<file path="src/rtl/parking_pkg.sv">
`default_nettype none
// ============================================================================
// Module      : parking_pkg
// Description : Shared parking-lot constants, response codes and entry FSM states.
// Revision    : 1.0 - initial release
// ============================================================================
package parking_pkg;

    localparam int c_PARK_SLOTS = 16;

    localparam logic [1:0] RESP_PARKED   = 2'b00;
    localparam logic [1:0] RESP_OCCUPIED = 2'b01;
    localparam logic [1:0] RESP_INVALID  = 2'b10;
    localparam logic [1:0] RESP_TIMEOUT  = 2'b11;

    typedef enum logic [1:0] {
        ST_IDLE  = 2'd0,
        ST_CHECK = 2'd1,
        ST_GATE  = 2'd2,
        ST_RESP  = 2'd3
    } entry_state_t;

endpackage
`default_nettype wire

</file>
<file path="src/rtl/gate_timer.sv">
`default_nettype none
// ============================================================================
// Module      : gate_timer
// Description : Gate-open wait counter; expire flags the last allowed cycle.
// Revision    : 1.0 - initial release
// ============================================================================
module gate_timer #(
    parameter int GATE_TIMEOUT = 1000
) (
    input  logic clk,
    input  logic rst_n,
    input  logic clear,
    input  logic count_en,
    output logic expire
);

    localparam int c_TW = (GATE_TIMEOUT > 1) ? $clog2(GATE_TIMEOUT) : 1;
    localparam logic [c_TW-1:0] c_LAST = c_TW'(GATE_TIMEOUT - 1);

    logic [c_TW-1:0] r_count;

    // Saturates at the last cycle so a stalled owner never sees a wrap.
    always_ff @(posedge clk or negedge rst_n) begin
        if (!rst_n) begin
            r_count <= '0;
        end else if (clear) begin
            r_count <= '0;
        end else if (count_en && !expire) begin
            r_count <= r_count + c_TW'(1);
        end
    end

    assign expire = (r_count == c_LAST);

endmodule
`default_nettype wire

</file>
<file path="src/rtl/slot_entry_ctrl.sv">
`default_nettype none
// ============================================================================
// Module      : slot_entry_ctrl
// Description : Entry gate controller owning the lot occupancy map and count.
// Revision    : 1.0 - initial release
// ============================================================================
module slot_entry_ctrl
    import parking_pkg::*;
#(
    parameter int N_SLOTS      = c_PARK_SLOTS,
    parameter int FLAT_W       = 5,
    parameter int GATE_TIMEOUT = 1000
) (
    input  logic                         clk,
    input  logic                         rst_n,
    input  logic                         req_valid,
    output logic                         req_ready,
    input  logic [FLAT_W-1:0]            req_flat,
    input  logic                         exit_valid,
    input  logic [FLAT_W-1:0]            exit_flat,
    input  logic                         car_passed,
    output logic                         gate_open,
    output logic                         resp_valid,
    output logic [1:0]                   resp_code,
    output logic [FLAT_W-1:0]            resp_flat,
    output logic [N_SLOTS-1:0]           occ_map,
    output logic [$clog2(N_SLOTS+1)-1:0] occ_count,
    output logic                         lot_full
);

    localparam int                 c_CNT_W      = $clog2(N_SLOTS + 1);
    localparam logic [N_SLOTS-1:0] c_ONE        = N_SLOTS'(1);
    localparam logic [FLAT_W-1:0]  c_FLAT_LIMIT = FLAT_W'(N_SLOTS);

    entry_state_t         r_state;
    logic [FLAT_W-1:0]    r_flat;
    logic                 r_gate_open;
    logic                 r_resp_valid;
    logic [1:0]           r_resp_code;
    logic [FLAT_W-1:0]    r_resp_flat;
    logic [N_SLOTS-1:0]   r_occ_map;
    logic [c_CNT_W-1:0]   r_occ_count;

    logic [N_SLOTS-1:0]   w_flat_mask;
    logic [N_SLOTS-1:0]   w_exit_mask;
    logic                 w_flat_valid;
    logic                 w_flat_busy;
    logic                 w_exit_hit;
    logic                 w_set;
    logic                 w_timeout_clr;
    logic                 w_expire;

    // Out-of-range flats shift the one-hot mask out entirely.
    assign w_flat_mask  = c_ONE << r_flat;
    assign w_exit_mask  = c_ONE << exit_flat;
    assign w_flat_valid = (r_flat < c_FLAT_LIMIT);
    assign w_flat_busy  = |(r_occ_map & w_flat_mask);

    // The reserved slot cannot be vacated while its car is still at the gate.
    assign w_exit_hit    = exit_valid && (exit_flat < c_FLAT_LIMIT)
                           && (|(r_occ_map & w_exit_mask))
                           && !((r_state == ST_GATE) && (exit_flat == r_flat));
    assign w_set         = (r_state == ST_CHECK) && w_flat_valid && !w_flat_busy;
    assign w_timeout_clr = (r_state == ST_GATE) && !car_passed && w_expire;

    gate_timer #(
        .GATE_TIMEOUT (GATE_TIMEOUT)
    ) u_gate_timer (
        .clk      (clk),
        .rst_n    (rst_n),
        .clear    (r_state == ST_CHECK),
        .count_en ((r_state == ST_GATE) && !car_passed),
        .expire   (w_expire)
    );

    always_ff @(posedge clk or negedge rst_n) begin
        if (!rst_n) begin
            r_state      <= ST_IDLE;
            r_flat       <= '0;
            r_gate_open  <= 1'b0;
            r_resp_valid <= 1'b0;
            r_resp_code  <= RESP_PARKED;
            r_resp_flat  <= '0;
        end else begin
            r_resp_valid <= 1'b0;
            case (r_state)
                ST_IDLE: begin
                    if (req_valid) begin
                        r_flat  <= req_flat;
                        r_state <= ST_CHECK;
                    end
                end
                ST_CHECK: begin
                    if (!w_flat_valid) begin
                        r_resp_valid <= 1'b1;
                        r_resp_code  <= RESP_INVALID;
                        r_resp_flat  <= r_flat;
                        r_state      <= ST_RESP;
                    end else if (w_flat_busy) begin
                        r_resp_valid <= 1'b1;
                        r_resp_code  <= RESP_OCCUPIED;
                        r_resp_flat  <= r_flat;
                        r_state      <= ST_RESP;
                    end else begin
                        r_gate_open  <= 1'b1;
                        r_state      <= ST_GATE;
                    end
                end
                ST_GATE: begin
                    if (car_passed) begin
                        r_gate_open  <= 1'b0;
                        r_resp_valid <= 1'b1;
                        r_resp_code  <= RESP_PARKED;
                        r_resp_flat  <= r_flat;
                        r_state      <= ST_RESP;
                    end else if (w_expire) begin
                        r_gate_open  <= 1'b0;
                        r_resp_valid <= 1'b1;
                        r_resp_code  <= RESP_TIMEOUT;
                        r_resp_flat  <= r_flat;
                        r_state      <= ST_RESP;
                    end
                end
                ST_RESP: begin
                    r_state <= ST_IDLE;
                end
                default: begin
                    r_state <= ST_IDLE;
                end
            endcase
        end
    end

    // Set and clears never target the same bit, so the count moves by exact deltas.
    always_ff @(posedge clk or negedge rst_n) begin
        if (!rst_n) begin
            r_occ_map   <= '0;
            r_occ_count <= '0;
        end else begin
            r_occ_map   <= (r_occ_map | (w_set ? w_flat_mask : '0))
                           & ~(w_exit_hit    ? w_exit_mask : '0)
                           & ~(w_timeout_clr ? w_flat_mask : '0);
            r_occ_count <= r_occ_count + c_CNT_W'(w_set)
                           - c_CNT_W'(w_exit_hit) - c_CNT_W'(w_timeout_clr);
        end
    end

    assign req_ready  = (r_state == ST_IDLE);
    assign gate_open  = r_gate_open;
    assign resp_valid = r_resp_valid;
    assign resp_code  = r_resp_code;
    assign resp_flat  = r_resp_flat;
    assign occ_map    = r_occ_map;
    assign occ_count  = r_occ_count;
    assign lot_full   = (r_occ_count == c_CNT_W'(N_SLOTS));

endmodule
`default_nettype wire

</file>
<file path="config.mk">
export PLATFORM = ihp-sg13g2
export DESIGN_NAME = slot_entry_ctrl
export DESIGN_NICKNAME = d
export VERILOG_FILES = /design/src/rtl/parking_pkg.sv /design/src/rtl/gate_timer.sv /design/src/rtl/slot_entry_ctrl.sv
export SDC_FILE = /design/constraint.sdc
export NUM_CORES = 1
export LEC_CHECK = 0
export ABC_CLOCK_PERIOD_IN_PS = 1800
export BUFFER_PORTS_ARGS = -buffer_cell sg13g2_buf_2
export CORE_MARGIN = 24
export CORE_UTILIZATION = 45
export DETAILED_ROUTE_END_ITERATION = 7
export PLACE_DENSITY = 0.76
export SETUP_SLACK_MARGIN = 0.4
export SLEW_MARGIN = 20
export SYNTH_ARGS = -nofsm -noshare
export SYNTH_HDL_FRONTEND = slang
export SYNTH_SLANG_ARGS = --single-unit
</file>
<file path="constraint.sdc">
create_clock -name clk -period 1.8 [get_ports clk]
set_input_delay 0.27 -clock clk [delete_from_list [all_inputs] [get_ports clk]]
set_output_delay 0.27 -clock clk [all_outputs]
set_load 0.01 [all_outputs]
</file>
==> results of run 1 <==
==> synth_stat cells (all sizes together) <==
| cell type | n | area share |
|---|---|---|
| dfrbpq | 47 | 0.46 |
| nor2 | 43 | 0.063 |
| a21oi | 22 | 0.039 |
| mux2 | 20 | 0.072 |
| nand2 | 17 | 0.025 |
| a221oi | 16 | 0.046 |
| buf | 13 | 0.033 |
| nor3 | 12 | 0.023 |
| inv | 11 | 0.012 |
| xnor2 | 10 | 0.029 |
| xor2 | 10 | 0.029 |
| and2 | 9 | 0.017 |
| nor2b | 9 | 0.017 |
| nand3 | 8 | 0.014 |
| o21ai | 8 | 0.014 |
| a22oi | 7 | 0.015 |
| nor4 | 7 | 0.019 |
| nand4 | 6 | 0.013 |
| a21o | 5 | 0.013 |
| and3 | 5 | 0.013 |
| nand2b | 5 | 0.010 |
| and4 | 4 | 0.012 |
| nand3b | 2 | 0.0050 |
| mux4 | 1 | 0.0075 |
| or2 | 1 | 0.0018 |
| or4 | 1 | 0.0029 |
==> logic make-up (layout without fill, tap and decap cells) <==
logic type	Yosys count	count (layout)	synth area share
compound gates	58	58	0.1273
xor+xnor	20	20	0.05741
mux	21	21	0.07930
flops	47	47	0.4554
simple gates	129	129	0.2357
buf+inv	24	136	0.04485
==> layer usage <==
layer	global-route usage	wire, um	vias up
Metal4	0.003258	949	5
Metal1	-	-	1343
Metal3	0.1059	5267	135
Metal2	0.1658	5519	1268
Metal5	0	33	-
==> state kept, by name, indices dropped and copies added, names as in the netlist <==
| name | flops |
|---|---|
| occ_map | 16 |
| r_flat | 5 |
| occ_count | 5 |
| resp_code | 2 |
| gate_open | 1 |
| u_gate_timer.r_count | 10 |
| resp_valid | 1 |
| r_state | 2 |
| resp_flat | 5 |
==> power breakdown <==
part,internal (uW),switching [uW]
clock,185,221
sequential,1900,273
combinational,831,861
total,2920,1350
==> stage by stage <==
step	setup WS (ps)	power [uW]	hold WS, ps	utilization	cell area (um2)
after floorplan	407.5	3091	294.0	-	5057
after global placement	156.1	3594	283.3	0.5172	5574
after detailed placement	30.90	3633	280.4	0.5172	5574
after CTS	342.3	4186	216.6	0.5497	5924
after global routing	233.8	4519	211.3	0.5689	6131
final	315.6	4273	233.8	0.5689	6131
==> final cells by class <==
class | instances | area share
clock inverter | 1 | 0.0008878
clock buffer | 9 | 0.02131
sequential | 47 | 0.3791
multi-input combinational | 228 | 0.4273
inverter | 11 | 0.01065
timing repair buffer | 115 | 0.1607
==> worst reg2reg max path, stage delays in order, from the launching register on <==
cell      delay [ps]
dfrbpq_2         220
mux2_1           170
a221oi_1         170
o21ai_1          120
nor4_2           140
buf_2            140
buf_2            100
and4_1           150
a21oi_1           40
xnor2_1          100
==> worst paths after layout <==
| check | from | to | slack (ps) | depth (start not counted) |
|---|---|---|---|---|
| worst max-delay path | r_flat[1]$_DFFE_PN0P_ | occ_count[4]$_DFF_PN0_ | 320 | 9 |
| worst min-delay path | req_flat[3] | r_flat[3]$_DFFE_PN0P_ | 230 | 2 |
| worst max register to register | r_flat[1]$_DFFE_PN0P_ | occ_count[4]$_DFF_PN0_ | 320 | 9 |
| worst min register to register | occ_count[4]$_DFF_PN0_ | occ_count[4]$_DFF_PN0_ | 290 | 1 |
| max in group asynchronous | rst_n | r_flat[2]$_DFFE_PN0P_ | 950 | 3 |
| min in group asynchronous | rst_n | u_gate_timer.r_count[0]$_DFFE_PN0P_ | 280 | 1 |
==> repair_timing <==
item | 4_1_cts | 5_1_grt
endpoints found under the setup margin | 33 | 35
resized for setup | 25 | 27
setup buffers | 17 | 16
pin swaps | 9 | 14
==> summary.md, run 1 <==
| Metric | Value |
|---|---|
| Die span in y | 154.0 um |
| Post-Synthesis Cell Area | 5057 um2 |
| DRT antenna net count | 0 |
| Final hold violation count | 0 |
| Post-synthesis cell type count | 38 |
| Post-Syn Area per Cell | 16.91 um2 |
| Slowest CP cell | dfrbpq_2 |
| Tmin final | 1484 ps |
| Row cnt | 27 |
| Antenna Cells | 0 |
| Grt total ovfl | 0 |
| DR iter-0 viols | 283 |
| Residual DRC | 0 |
| Worst setup SP type | flop |
| Most frequent cells in the layout | buf_2, buf_1, nor2_1, dfrbpq_1, mux2_1 |
| Commonest non-fill, non-tap cell in the layout | buf_2 |
| GRT Total Usage | 0.06695 |
| Required time worst endpoint | 1910 ps |
| Worst path bufs/invs | 2 |
| Pins over their fanout limit | 0 |
| Fin Setup TNS | 0 ps |
| Initial antenna violation count | 0 |
| CTS H-tree depth | 3 |
| Fillers | 612 |
| Pwr dens | 697.0 nW/um2 |
| RSZ-0062 raised after global routing | true |
| Vias in the first global route | 2657 |
| Share of cells above drive strength 1 | 0.2847 |
| Max Root-Sink Buffers | 2 |
| WP data arrival | 1590 ps |
| Slew @ Worst Pin | 283.1 ps |
| HPWL after DPL | 8903 um |
| Synth-to-layout area growth | 21.24% |
| Sequential area share after synthesis | 0.4554 |
| DIE AREA | 23720 um2 |
| Worst Skew | 9.640 ps |
| Cell mode on critical path | buf_2 |
| Max VDD drop | 4.085 mV |
| Slew Limit Fails | 0 |
| Top Family by Delay on Critical Path | compound AO/OA/AOI/OAI gates |
| Final setup viols | 0 |
| MaxCap Viol Count | 0 |
| Worst-path clk slew | 50 ps |
| Pleak | 0.3197 uW |
| Root Driver | buf_4 |
| Top Ports | 47 |
| Worst-Skew Late Latency | 230 ps |
| Inst Count DP | 368 |
| Final std cells w/o fill | 411 |
| Cells after Synth | 299 |
| Starting Density | 0.4692 |
| Via-per-instance ratio | 6.693 |
| Routed wire per std cell | 28.64 um |
| Achievable Freq | 673.7 MHz |
| Nets | 427 |
| Status | finished, final reports clean |
| Tap Count | 0 |
| Num CTS Buffers | 9 |
| Critical Path Sink Type | flop |
| Pre-antenna DRT Iters | 4 |
| Clk sinks | 47 |
| Yosys warns | 1 |
| Multi-input gate area | 2620 um2 |
| CTS Hold Bufs | 0 |
| IO Port Bufs | 46 |
| Number of synthesized register bits | 47 |
| Crit-path max FO | 5 |
| Vias | 2751 |
| CP Cell Sequence | mux2_1, a221oi_1, o21ai_1, nor4_2, buf_2, buf_2, and4_1, a21oi_1, xnor2_1 |
| Placer congestion estimate | 0.5447 |
| Routed WL | 11770 um |
| Seq. cell area | 2324 um2 |
| Setup CP Type | flop to flop |
| Slew headroom | 0.8871 |
| First-pass GRT wire length | 17850 um |
| Die width | 154.0 um |
| Hold Crit Class | input port to flop |
| CTS tree | built |
| Pin count of the biggest net entering global routing | 9 |
| Final worst-path cycle share | 0.8246 |
| Core Box Area | 10780 um2 |
| Crit-path max cell delay | 220 ps |
| Syn nets | 314 |
Note: power is estimated with default switching activity, not from simulation.
==> run 2: changes to the inputs <==
Settings changed: ABC_AREA set to 1, ABC_CLOCK_PERIOD_IN_PS 1800 to 1550.
Clock period 1.8 ns to 1.55 ns, I/O delays scaled along.
==> summary.md, run 2 <==
| Metric | Value |
|---|---|
| Tap Count | 0 |
| Hold Crit Class | input port to flop |
| Pint | 3439 uW |
| DIE AREA | 24910 um2 |
| CTS tree | built |
| Pin count of the biggest net entering global routing | 9 |
| Syn nets | 425 |
| Worst-path clk slew | 60 ps |
| Seq. cell area | 2330 um2 |
| Final setup viols | 4 |
| Num CTS Buffers | 9 |
| Fillers | 561 |
| Slowest CP cell | dfrbpq_2 |
| CP Cell Sequence | nor2_2, nand4_1, buf_1, buf_2, buf_1, buf_1, buf_2, buf_1, buf_2, buf_2, buf_1, buf_1, buf_1, nand2b_1, a21oi_1 |
| Primary FF master, synth | dfrbpq_1 |
| First-pass GRT wire length | 22070 um |
| RSZ-0062 raised after global routing | true |
| Residual DRC | 0 |
| Final worst-path cycle share | 1.029 |
| Nets | 642 |
| Yosys top cell by area | dfrbpq_1 |
| Antenna Cells | 0 |
| Max VDD drop | 14.74 mV |
| Reg2reg start | r_flat[3]$_DFFE_PN0P_ |
| Achievable Freq | 627.0 MHz |
| Share of cells above drive strength 1 | 0.3391 |
| Status | finished, violations left |
| Pins over their fanout limit | 0 |
| Hold-critical path endpoint | r_flat[0]$_DFFE_PN0P_ |
| Violated checks | negative setup slack |
| Pwr dens | 658.0 nW/um2 |
| Starting Density | 0.4687 |
| Synth top cells by count | nor2_1, nand2_1, inv_1 |
| Most frequent cells in the layout | buf_1, buf_2, nor2_1, nand2_1, nand3_1 |
| Initial antenna violation count | 0 |
| Vias | 3752 |
| Reg2reg path depth | 15 |
| Crit-path max cell delay | 220 ps |
| Root Driver | buf_4 |
| Worst path bufs/invs | 11 |
| Final hold violation count | 0 |
| Post-Syn Area per Cell | 13.24 um2 |
| Die span in y | 157.8 um |
| WL Metal4 | 985 um |
| Final Total Pwr | 5142 uW |
| DR iter-0 viols | 321 |
| Commonest non-fill, non-tap cell in the layout | buf_1 |
| Worst R2R Setup Slack | -50 ps |
| Top cell type's share of synthesized area | 0.4241 |
| GRT Total Usage | 0.07880 |
| Switching part of the total | 0.3311 |
| Worst-Skew Late Latency | 240 ps |
| Grt total ovfl | 0 |
| HPWL after DPL | 10460 um |
| Top Ports | 47 |
| Row cnt | 28 |
| Post-layout util | 0.6747 |
| Most frequent cell after synthesis | nor2_1 |
| Via-per-instance ratio | 5.946 |
| IO Port Bufs | 46 |
| Critical Path Sink Type | flop |
| Yosys warns | 1 |
| Psw | 1703 uW |
| Pre-antenna DRT Iters | 4 |
| Clk network pwr share | 0.106 |
| Synth-to-layout area growth | 43.95% |
| Setup WS post-layout | -45.01 ps |
| Cell mode on critical path | buf_1 |
| Slew headroom | 0.9050 |
| Max reg flops | 16 |
| Worst Skew | 9.921 ps |
| Clk sinks | 47 |
| Slew @ Worst Pin | 238.1 ps |
| Reg2Reg Capture Point | occ_map[1]$_DFF_PN0_ |
| Number of synthesized register bits | 47 |
| Max Root-Sink Buffers | 2 |
| Core Box Area | 11580 um2 |
| Synth top area cells | dfrbpq_1, nor2_1, nand2_1 |
| Vias in the first global route | 3423 |
| Required time worst endpoint | 1660 ps |
| WP data arrival | 1710 ps |
| Placer congestion estimate | 0.5155 |
| Crit-path max FO | 3 |
| Routed wire per std cell | 23.80 um |
| Tmin final | 1595 ps |
| MaxCap Viol Count | 0 |
| DRT antenna net count | 0 |
| Worst Hold Depth | 3 |
| Metal2 WL | 7780 um |
| Pleak | 0.2953 uW |
| Post-synthesis cell type count | 31 |
| Top Family by Delay on Critical Path | buffers and inverters |
| CTS H-tree depth | 3 |
| Routed WL | 15020 um |
| Cells after Synth | 410 |
| Metal3 Wirelength | 6234 um |
| Gate power share | 0.418 |
| Slew Limit Fails | 0 |
| Setup CP Type | flop to flop |
| Post-Synthesis Cell Area | 5429 um2 |
| Worst Hold Launch | req_flat[0] |
| Multi-input gate area | 2945 um2 |
| Flop pwr share | 0.476 |
| CTS Hold Bufs | 0 |
| Die width | 157.8 um |
| Worst setup SP type | flop |
| Sequential area share after synthesis | 0.4241 |
-- run 2: cell count changes after synthesis, sizes merged, moves of 9 or more --
cell   previous run  this run
nor2             43        80
nor3             12        23
nand3             8        35
inv              11        58
o21ai             8        17
mux2             20         0
nand2            17        63
-- run 2: per-layer routing --
metal   vias up  track usage  part of all wire
Metal1     1835            -                 -
Metal3      202       0.1188              0.42
Metal4        4     0.002231             0.066
Metal5        -            0            0.0011
Metal2     1711       0.2044              0.52
-- run 2: kinds of logic (layout without fill, tap and decap cells) --
kind of cell           Yosys count  count (layout)  synth area share
buffers and inverters           67             288           0.08690
AND/OR/NAND/NOR                227             227            0.3489
XOR/XNOR                         9               9           0.02406
flip-flops                      47              47            0.4241
AO/OA/AOI/OAI                   60              60            0.1160
-- run 2: layout make-up --
cell class,instances,area share
Clock inverter,1,0.0006965
Clock buffer,14,0.02136
Timing Repair Buffer,215,0.2501
Inverter,58,0.05294
Multi-Input combinational cell,296,0.3768
Sequential cell,47,0.2981
-- run 2: per-stage QoR --
stage | area, um2 | hold WS [ps] | setup TNS [ps] | setup slack (ps) | instances
after floorplan | 5583 | 264.4 | 0 | 6.369 | 410
after global placement | 6572 | 279.5 | -1825 | -177.5 | 535
after detailed placement | 6572 | 285.3 | -2004 | -223.2 | 535
after CTS | 7383 | 157.5 | 0 | 55.30 | 602
after global routing | 7815 | 142.5 | -1511 | -181.4 | 631
final | 7815 | 167.9 | -91.37 | -45.01 | 631
-- run 2: worst max path at each step --
stage / cells after the start / startpoint / slack (ps) / endpoint
floorplan: 18 / exit_flat[3] / 6 / occ_count[4]$_DFF_PN0_
global placement: 19 / exit_flat[0] / -180 / occ_count[4]$_DFF_PN0_
detailed placement: 19 / exit_flat[0] / -220 / occ_count[4]$_DFF_PN0_
CTS: 15 / r_flat[3]$_DFFE_PN0P_ / 60 / occ_count[4]$_DFF_PN0_
global route: 16 / r_flat[3]$_DFFE_PN0P_ / -180 / occ_count[4]$_DFF_PN0_
finish: 15 / r_flat[3]$_DFFE_PN0P_ / -50 / occ_map[1]$_DFF_PN0_
-- run 2: what timing repair did --
item / CTS / global route
endpoints found under the setup margin: 38 / 40
pin swaps: 33 / 29
setup buffers: 52 / 29
resized for setup: 53 / 55
-- run 2: power groups by stage --
stage | clock (uW) | sequential (uW) | combinational (uW)
5_1_grt | 602 | 2480 | 2350
6_report | 545 | 2450 | 2150
2_1_floorplan | 0 | 2460 | 880
3_5_place_dp | 0 | 2460 | 1580
3_3_place_gp | 0 | 2450 | 1540
4_1_cts | 556 | 2430 | 1910
-- run 2: tightest hold or removal path, delay by kind of cell --
kind,cells,cell delay (ps)
and+or+nand+nor,1,60
AOI/OAI and AO/OA,1,30
buffers and inverters,1,60
==> run 3: changes to the inputs <==
Settings changed: ABC_CLOCK_PERIOD_IN_PS 1550 to 1400, CTS_BUF_LIST set to sg13g2_buf_8 sg13g2_buf_16, PLACE_DENSITY 0.76 to 0.78.
Clock period 1.55 ns to 1.4 ns, I/O delays scaled along.
==> summary.md, run 3 (synthesis results as in run 2) <==
| Metric | Value |
|---|---|
| Die width | 157.8 um |
| Pin count of the biggest net entering global routing | 9 |
| Crit-path max cell delay | 150 ps |
| Most frequent cells in the layout | buf_1, buf_2, nand2_1, nor2_2, nor2_1 |
| Clk sinks | 47 |
| Psw | 2163 uW |
| RSZ-0062 raised after global routing | true |
| DRT antenna net count | 0 |
| Antenna Cells | 0 |
| Worst setup SP type | input port |
| CTS tree | built |
| Nets | 724 |
| Final worst-path cycle share | 1.205 |
| Metal2 WL | 9190 um |
| First-pass GRT wire length | 26010 um |
| Cell mode on critical path | buf_1 |
| Pins over their fanout limit | 0 |
| Slew Limit Fails | 0 |
| Flop pwr share | 0.426 |
| Tap Count | 0 |
| Final setup viols | 31 |
| Vias | 4460 |
| CTS H-tree depth | 3 |
| Critical Path Sink Type | flop |
| Pwr dens | 731.2 nW/um2 |
| Top Ports | 47 |
| Switching part of the total | 0.3371 |
| Tmin final | 1687 ps |
| Synth-to-layout area growth | 61.66% |
| Vias in the first global route | 3956 |
| Slowest CP cell | nand4_1 |
| Core Box Area | 11580 um2 |
| Num CTS Buffers | 9 |
| Die span in y | 157.8 um |
| Placer congestion estimate | 0.5209 |
| Slew headroom | 0.9041 |
| Status | finished, violations left |
| Residual DRC | 0 |
| Final hold violation count | 0 |
| Max reg flops | 16 |
| Clk network pwr share | 0.132 |
| DR iter-0 viols | 552 |
| Fin Setup TNS | -5209 ps |
| Grt total ovfl | 0 |
| Commonest non-fill, non-tap cell in the layout | buf_1 |
| CP Cell Sequence | buf_16, nor2_2, buf_1, buf_1, nand4_1, nand2_1, nor2_1, nand2_1, nor2_2, nor2b_2, nand2_2, nand3_1, nand3_1, buf_1, buf_1, buf_2, xor2_1 |
| Max Root-Sink Buffers | 2 |
| Via-per-instance ratio | 6.255 |
| Achievable Freq | 592.8 MHz |
| Crit-path max FO | 3 |
| Pre-antenna DRT Iters | 5 |
| Routed wire per std cell | 27.18 um |
| Share of cells above drive strength 1 | 0.3590 |
| Starting Density | 0.4687 |
| Setup WS post-layout | -287.0 ps |
| Fillers | 462 |
| HPWL after DPL | 11060 um |
| Worst-path clk slew | 30 ps |
| DIE AREA | 24910 um2 |
| Slew @ Worst Pin | 240.4 ps |
| Pre-CTS setup slack | -372.4 ps |
| Metal3 Wirelength | 7036 um |
| Required time worst endpoint | 1460 ps |
| Hold Worst Slack | 218.5 ps |
| Worst-Skew Late Latency | 180 ps |
| Routed WL | 19380 um |
| Setup CP Type | input port to flop |
| WP data arrival | 1740 ps |
| Worst Skew | 3.768 ps |
| WL Metal4 | 3065 um |
| Pleak | 0.2600 uW |
| Post-layout util | 0.7577 |
| Row cnt | 28 |
| Hold Crit Class | input port to flop |
| Final Total Pwr | 6417 uW |
| Violated checks | negative setup slack |
| Max VDD drop | 16.22 mV |
| Pint | 4254 uW |
| MaxCap Viol Count | 0 |
| IO Port Bufs | 46 |
| GRT Total Usage | 0.09375 |
| Root Driver | buf_8 |
| Gate power share | 0.442 |
| Initial antenna violation count | 0 |
run 3: cell type report:
cell class | count | area [um2] | area share
multi-input cells | 296 | 2997 | 0.3415
repair buffers | 297 | 2758 | 0.3142
flip-flops and latches | 47 | 2332 | 0.2657
inverters | 58 | 444.5 | 0.05065
clock buffers | 9 | 212.3 | 0.02419
clock inverters | 6 | 32.66 | 0.003721
run 3: through the flow:
step | instances | instance area (um2)
after floorplan | 410 | 5630
after global placement | 571 | 6819
after detailed placement | 571 | 6819
after CTS | 674 | 8096
after global routing | 713 | 8776
final | 713 | 8776
run 3: metal layers:
metal / up-vias / part of all wire / track usage
Metal5: - / 0.0045 / 0
Metal4: 24 / 0.16 / 0.01878
Metal3: 420 / 0.36 / 0.1281
Metal2: 2018 / 0.47 / 0.2441
Metal1: 1998 / - / -
run 3: worst max-delay path, delay by kind of cell:
family,cells,cell delay [ps]
xor+xnor,1,100
buf+inv,6,520
simple gates,10,900
run 3: worst paths after layout:
path                                          start                                   to  slack, ps  cells past startpoint
max in group asynchronous                     rst_n                 occ_map[0]$_DFF_PN0_        700                      3
hold reg to reg            resp_flat[3]$_DFFE_PN0P_             resp_flat[3]$_DFFE_PN0P_        290                      2
setup reg to reg              r_flat[3]$_DFFE_PN0P_                 occ_map[1]$_DFF_PN0_       -220                     16
hold / removal                          req_flat[0]                r_flat[0]$_DFFE_PN0P_        220                      3
setup / recovery                       exit_flat[3]               occ_count[1]$_DFF_PN0_       -290                     17
min in group asynchronous                     rst_n  u_gate_timer.r_count[4]$_DFFE_PN0P_        230                      1
run 3: power groups by stage:
| stage | sequential, uW | combinational, uW | clock, uW |
|---|---|---|---|
| after floorplan | 2720 | 1020 | 0 |
| after global placement | 2690 | 1820 | 0 |
| after detailed placement | 2710 | 1870 | 0 |
| after CTS | 2700 | 2350 | 855 |
| after global routing | 2770 | 3050 | 915 |
| final | 2740 | 2830 | 847 |
run 3: what timing repair did:
item                       in CTS  in global routing
setup endpoints to repair      38                 47
hold buffers                    0                  0
setup buffers                  88                 39
resized for setup              70                 93
pin swaps                      38                 40
